### src/rtl/alu_pkg.sv
// Shared opcode encodings, data width and flag bundle for the execute-stage ALU.
// The divide opcode is only decoded when ALU_DIV_EN is defined.
package alu_pkg;

  localparam int unsigned XLEN = 32;

  typedef enum logic [3:0] {
    OP_ADD = 4'd0,
    OP_SUB = 4'd1,
    OP_MUL = 4'd2,
    OP_AND = 4'd3,
    OP_OR  = 4'd4,
    OP_XOR = 4'd5,
    OP_NOR = 4'd6,
    OP_SLT = 4'd7,
    OP_SLL = 4'd8,
    OP_SRL = 4'd9,
    OP_SRA = 4'd10,
    OP_DIV = 4'd11
  } alu_op_e;

  typedef struct packed {
    logic zero;
    logic carry;
    logic sign;
    logic overflow;
  } alu_flags_t;

endpackage

### src/rtl/alu_divider.sv
// 32-bit unsigned restoring array divider, purely combinational.
// Built into risc_alu only when ALU_DIV_EN is defined.
module alu_divider
  import alu_pkg::*;
(
  input  logic [XLEN-1:0] dividend_i,
  input  logic [XLEN-1:0] divisor_i,
  output logic [XLEN-1:0] quotient_o,
  output logic [XLEN-1:0] remainder_o
);

  logic [XLEN:0]   rem;
  logic [XLEN:0]   diff;
  logic [XLEN-1:0] quot;

  // A zero divisor never borrows, so the array itself yields
  // an all-ones quotient and leaves the dividend as remainder.
  always_comb begin
    rem  = '0;
    diff = '0;
    quot = '0;
    for (int i = XLEN - 1; i >= 0; i--) begin
      rem  = {rem[XLEN-1:0], dividend_i[i]};
      diff = rem - {1'b0, divisor_i};
      if (!diff[XLEN]) begin
        rem     = diff;
        quot[i] = 1'b1;
      end
    end
  end

  assign quotient_o  = quot;
  assign remainder_o = rem[XLEN-1:0];

endmodule

### src/rtl/risc_alu.sv
// Execute-stage integer ALU: one combinational op mux into one output register bank.
// Define ALU_DIV_EN to build the unsigned divider behind opcode 11.
module risc_alu
  import alu_pkg::*;
(
  input  logic            clk,
  input  logic            rst,
  input  logic [XLEN-1:0] a,
  input  logic [XLEN-1:0] b,
  input  logic [3:0]      control,
  output logic [XLEN-1:0] result_1,
  output logic [XLEN-1:0] result_2,
  output logic            zero_flag,
  output logic            carry_flag,
  output logic            sign_flag,
  output logic            overflow_flag
);

  logic [XLEN-1:0]   r1_d, r1_q;
  logic [XLEN-1:0]   r2_d, r2_q;
  alu_flags_t        fl_d, fl_q;

  logic [XLEN:0]     add_w;
  logic [XLEN-1:0]   sub_w;
  logic [2*XLEN-1:0] mul_w;
  logic [4:0]        shamt;

  assign add_w = {1'b0, a} + {1'b0, b};
  assign sub_w = a - b;
  assign mul_w = {{XLEN{1'b0}}, a} * {{XLEN{1'b0}}, b};
  assign shamt = b[4:0];

`ifdef ALU_DIV_EN
  logic [XLEN-1:0] div_q;
  logic [XLEN-1:0] div_r;

  alu_divider u_div (
    .dividend_i  (a),
    .divisor_i   (b),
    .quotient_o  (div_q),
    .remainder_o (div_r)
  );
`endif

  always_comb begin
    r1_d          = '0;
    r2_d          = '0;
    fl_d          = '0;
    case (control)
      OP_ADD: begin
        r1_d          = add_w[XLEN-1:0];
        fl_d.carry    = add_w[XLEN];
        fl_d.overflow = (a[XLEN-1] == b[XLEN-1]) &&
                        (add_w[XLEN-1] != a[XLEN-1]);
      end
      OP_SUB: begin
        r1_d          = sub_w;
        fl_d.carry    = a < b;
        fl_d.overflow = (a[XLEN-1] != b[XLEN-1]) &&
                        (sub_w[XLEN-1] != a[XLEN-1]);
      end
      OP_MUL: begin
        r1_d = mul_w[XLEN-1:0];
        r2_d = mul_w[2*XLEN-1:XLEN];
      end
      OP_AND: r1_d = a & b;
      OP_OR:  r1_d = a | b;
      OP_XOR: r1_d = a ^ b;
      OP_NOR: r1_d = ~(a | b);
      OP_SLT: r1_d = {{(XLEN-1){1'b0}}, $signed(a) < $signed(b)};
      OP_SLL: r1_d = a << shamt;
      OP_SRL: r1_d = a >> shamt;
      OP_SRA: r1_d = $unsigned($signed(a) >>> shamt);
`ifdef ALU_DIV_EN
      OP_DIV: begin
        r1_d = div_q;
        r2_d = div_r;
      end
`endif
      default: begin
        r1_d = '0;
        r2_d = '0;
      end
    endcase
    fl_d.zero = (r1_d == '0);
    fl_d.sign = r1_d[XLEN-1];
  end

  always_ff @(posedge clk) begin
    if (rst) begin
      r1_q <= '0;
      r2_q <= '0;
      fl_q <= '0;
    end else begin
      r1_q <= r1_d;
      r2_q <= r2_d;
      fl_q <= fl_d;
    end
  end

  assign result_1      = r1_q;
  assign result_2      = r2_q;
  assign zero_flag     = fl_q.zero;
  assign carry_flag    = fl_q.carry;
  assign sign_flag     = fl_q.sign;
  assign overflow_flag = fl_q.overflow;

endmodule

### config.mk
export PLATFORM = ihp-sg13g2
export DESIGN_NAME = risc_alu
export DESIGN_NICKNAME = d
export VERILOG_FILES = /design/src/rtl/alu_pkg.sv /design/src/rtl/alu_divider.sv /design/src/rtl/risc_alu.sv
export SDC_FILE = /design/constraint.sdc
export NUM_CORES = 2
export LEC_CHECK = 0
export ABC_AREA = 1
export CAP_MARGIN = 20
export CORE_MARGIN = 20
export CORE_UTILIZATION = 65
export DETAILED_ROUTE_END_ITERATION = 12
export DONT_BUFFER_PORTS = 1
export MAX_ROUTING_LAYER = Metal4
export PLACE_DENSITY = 0.77
export SLEW_MARGIN = 20
export SYNTH_ARGS = -nofsm -noshare
export SYNTH_HDL_FRONTEND = slang
export SYNTH_SLANG_ARGS = --single-unit
### constraint.sdc
create_clock -name clk -period 7.1 [get_ports clk]
set_clock_uncertainty 0.2 [all_clocks]
set_input_delay 1.42 -clock clk [delete_from_list [all_inputs] [get_ports clk]]
set_output_delay 1.42 -clock clk [all_outputs]
set_load 0.1 [all_outputs]
## After elaboration in Yosys (flattened, before gate mapping)

Index checks and enable logic that the tools add are counted.

| cells by class | value |
|---|---|
| add/sub/neg operators | 2 |
| $mul | 1 |
| order comparisons | 2 |
| equality and inequality tests | 14 |
| shifts and indexed selects | 3 |
| multiplexer cells | 3 |
| bitwise operators | 5 |
| reductions and logical operators | 5 |

Operators by type and width:

| operator | count |
|---|---|
| 32-bit one-hot mux with 11 select lines | 1 |
| 32-bit less-than comparator | 2 |
| 32-bit by 32-bit multiplier with 64-bit output | 1 |
| 32-bit by 32-bit adder with 33-bit output | 1 |
| 32-bit bitwise AND | 1 |
| 32-bit zero test | 1 |
| 32-bit inverter | 1 |
| 32-bit bitwise OR | 1 |
| 32-bit by 5-bit << shifter with 32-bit output | 1 |
| 32-bit by 5-bit right shift with 32-bit output | 1 |
| 32-bit by 5-bit >>> shifter with 32-bit output | 1 |
| 32-bit subtractor | 1 |
| 32-bit bitwise XOR | 1 |
| 4-bit by 3-bit equality test with 1-bit output, second input constant | 4 |
| 4-bit equality test, second input constant | 3 |
| 4-bit by 2-bit equality test with 1-bit output, second input constant | 2 |
| 4-bit by 1-bit equality test with 1-bit output, second input constant | 1 |
| 4-bit zero test | 1 |
| 1-bit one-hot mux with 2 select lines | 2 |
| 1-bit != test | 3 |
| 1-bit logical AND | 2 |
| 2-bit OR reduction | 1 |
| 1-bit equality test | 1 |
| 1-bit inverter | 1 |

| storage, ports and cells | value |
|---|---|
| register bits | 68 |
| input port bits | 70 |
| output and inout port bits | 68 |
| word-level logic and storage cells | 41 |

## Longest topological paths before layout

| logic depth | value |
|---|---|
| depth after elaboration | 4 |
| gate-level depth with buffers | 72 |
| depth with buffers taken out | 68 |

## Least setup slack after synthesis

OpenSTA, ideal clock, no wires.

| timing | value |
|---|---|
| path kind | input to register |
| from | input port b[7] |
| to | register r2_q[28], in the netlist result_2[28] |
| setup time | 0.120 ns |
| data arrival time | 5.534 ns |
| data required time | 6.780 ns |
| slack | 1.246 ns |
| stages | 60 |
| path buffers | 8 |
| path through | buf_16 buf_16 nand2_2 buf_4 o21ai_1 xnor2_1 xnor2_1 xnor2_1 xor2_1 xnor2_1 xnor2_1 xor2_1 nand2b_2 buf_4 nand3_1 buf_8 nand3_1 buf_4 [... 24 more ...] nand2_2 nand2_2 nand2_2 nand2_2 nand2_2 nand2_2 nand2_2 nand2_2 nand2_2 nand2_2 nand2_2 nand2_2 nand2_1 nand2_2 nand2_2 nand2_2 nand2_1 a21oi_2 |

| between the ends | value |
|---|---|
| cells in the longest elaborated chain, start to end | 1 |

RTL lines:

| what | line | source |
|---|---|---|
| from (decl) | risc_alu.sv:9 | `input logic [XLEN-1:0] b,` |
| 32-bit by 32-bit multiplier with 64-bit output | risc_alu.sv:30 | `assign mul_w = {{XLEN{1'b0}}, a} * {{XLEN{1'b0}}, b};` |
| to (signal assigned) | risc_alu.sv:96 | `r2_q <= r2_d;` |
| to (decl) | risc_alu.sv:20 | `logic [XLEN-1:0] r2_d, r2_q;` |

Every way passes these cells.
A chain may end at the register's enable or synchronous reset.

## Worst setup path in the final report

| timing | value |
|---|---|
| from | input port b[3] |
| to | register r2_q[28], in the netlist result_2[28] |

Same word-level chain as after synthesis.

==> results_dict.tcl <==
set metrics [dict create \
    status "finished with violations" \
    failed_checks "fanout limit" \
    initial_core_util 0.657 \
    drtIter0Drc 3468 \
    drt-wirelength-per-cell_microns 24.1 \
    n_antenna_cell 0 \
    first_pass_iters 7 \
    cts_tree "built" \
    drive_gt1_frac 0.0445 \
    drv_fanout 1 \
    crit_required_ns 7.01 \
    yosys_warnings 1 \
    die_w_microns 403 \
    grt_pass1_wl_mm 304 \
    maxSlewViolCount 0 \
    start_kind "primary input" \
    vias 50100 \
    grt_remaining_overflow 0 \
    critPathArrivalTime_ns 6.18 \
    cts-root-buf "buf_16" \
    design.die.area_sq_um 162000 \
    grt_pass1_vias 46700 \
    cp_common_cell "nand2_2" \
    post_cts_resize_count 0 \
    grt_max_degree 98 \
    antenna_found_initial 0 \
    cts_buffer_depth 2 \
    portBuffers 0 \
    fp.dieH_microns 403 \
    drt_wl_total_mm 197 \
    synthDistinctLibCells 39 \
    clk_pin_slew_ns 0.03 \
    endpoint_kind "flop" \
    fmax_mhz 159 \
    crit_type "primary input to flop" \
    tns_ns 0 \
    num_rows 95 \
    clock-sinks 67 \
    critical-path-top-delay-family "simple AND/OR/NAND/NOR gates" \
    cts_made_buffers 17 \
    grt_use_total 0.213 \
    nFillCells 7792 \
    crit_slowest_cell "nand3_1" \
    hold_viol_final 0 \
    crit_fanout 63 \
    nNetsFinal 8232 \
    hold_path.class "primary input to flop" \
    io_pins 138 \
    rsz0062_at_grt "false" \
    vias_per_cell 6.13 \
    taps 0 \
    fin_crit_sh 0.884 \
    path_buf_inv 0 \
    syn_area_sq_um 85500 \
    holdBufCountCts 0 \
    period_minus_slack_ns 6.28 \
    worst_pin_slew_ns 0.836 \
    syn_area_per_cell_sq_um 10.2 \
    setup-violations-final 0 \
    drc 0 \
    slew-limit-headroom 0.667 \
    syn2layout_area_growth_pct -4.53 \
    dp_hpwl_mm 161 \
    synth-seq-cells 67 \
    max-cap-violations 0 \
    crit_path_max_incr_delay_ns 0.23 \
    core_sq_um 130000 \
    htreeDepth 4 \
    globalplace.congestion 0.824 \
    cts_setup_buffers 0 \
    antenna_left 0 \
    syn_inst 8405 \
    ys_seq_area_frac 0.0384 \
]
==> logic make-up after synthesis <==
family / after synthesis / synth area share
mux: 36 / 0.00764
xor+xnor: 1844 / 0.313
compound gates: 1429 / 0.166
simple gates: 3658 / 0.345
flops: 67 / 0.0384
other cells: 1 / 0.0000849
buf+inv: 1370 / 0.130
==> state kept, by name (all words and copies together), names as in the netlist <==
name	cells
overflow_flag	1
carry_flag	1
result_2	32
result_1	32
zero_flag	1
==> layout make-up <==
type	count	area, sq um	share of cell area
Multi-Input combinational cell	6967	71100	0.871
Inverter	968	5350	0.0655
Sequential cell	67	3280	0.0402
Clock buffer	17	771	0.00945
Timing Repair Buffer	74	537	0.00658
Tie cell	67	486	0.00596
Clock inverter	13	70.8	0.000867
==> per-stage QoR <==
step	cell area (sq um)	cells	hold WS (ns)	utilization	worst slack, ns
finish	81600	8173	1.04	0.627	0.824
global route	81600	8173	0.916	0.627	0.450
CTS	81600	8173	0.959	0.627	0.873
detailed placement	80800	8143	1.29	0.621	0.583
global placement	80800	8143	1.29	0.621	0.802
floorplan	86000	8471	1.36	-	1.25
==> routing by layer <==
layer	wire length, microns	up-vias	GRT usage
Metal5	0	-	-
Metal4	20800	0	0.0173
Metal3	83900	2537	0.243
Metal2	92300	22100	0.373
Metal1	-	25500	-
==> cells in the final DEF (no fill, tap or decap), types with 22 or more instances in the layout <==
master,count
nor3_1,32
nand3_1,197
a21oi_1,760
nor2b_1,175
inv_2,30
nand4_1,22
nor2_1,844
xnor2_1,773
o21ai_1,309
a21oi_2,25
xor2_1,1071
and2_1,225
nand2_2,231
tiehi,67
nand2_1,1604
nand2b_1,230
buf_1,74
inv_1,947
nor2_2,31
a21o_1,216
dfrbpq_1,67
a22oi_1,90
mux2_1,36
a221oi_1,29
==> worst paths after layout <==
check	startpoint	end	cells past startpoint
max	b[3]	result_2[28]$_SDFF_PP0_	55
min	rst	result_1[8]$_SDFF_PP0_	1
==> synth_stat cells <==
| master | count | area share |
|---|---|---|
| a22oi_1 | 90 | 0.011 |
| nor4_1 | 15 | 0.0019 |
| nand2_2 | 231 | 0.029 |
| nand2b_2 | 14 | 0.0024 |
| xnor2_1 | 773 | 0.13 |
| or4_1 | 1 | 0.00017 |
| xor2_1 | 1071 | 0.18 |
| nand4_1 | 22 | 0.0028 |
| a21oi_2 | 25 | 0.0042 |
| nor3_1 | 32 | 0.0034 |
| or2_2 | 2 | 0.00025 |
| nand3_1 | 197 | 0.021 |
| buf_8 | 42 | 0.012 |
| a221oi_1 | 29 | 0.0049 |
| nor4_2 | 2 | 0.00051 |
| inv_2 | 30 | 0.0025 |
| or2_1 | 8 | 0.00085 |
| nand2_1 | 1604 | 0.14 |
| inv_4 | 4 | 0.00051 |
| nor2_2 | 31 | 0.0039 |
| and3_1 | 4 | 0.00059 |
| o21ai_1 | 309 | 0.033 |
| a21oi_1 | 760 | 0.081 |
| buf_16 | 36 | 0.019 |
| nand3b_1 | 12 | 0.0018 |
| nor2b_1 | 175 | 0.019 |
| and4_1 | 1 | 0.00017 |
| a21o_1 | 216 | 0.032 |
| tiehi | 1 | 0.000085 |
| nor2_1 | 844 | 0.072 |
| buf_4 | 84 | 0.014 |
| and2_1 | 225 | 0.024 |
| dfrbpq_1 | 67 | 0.038 |
| mux2_1 | 36 | 0.0076 |
| nand2b_1 | 230 | 0.024 |
| buf_1 | 161 | 0.014 |
| inv_1 | 934 | 0.059 |
| nor2b_2 | 8 | 0.0012 |
| buf_2 | 79 | 0.0084 |
Power is left out: the tool's default activity adds up to more than one toggle a clock period on the data nets, which glitch-free logic cannot reach.
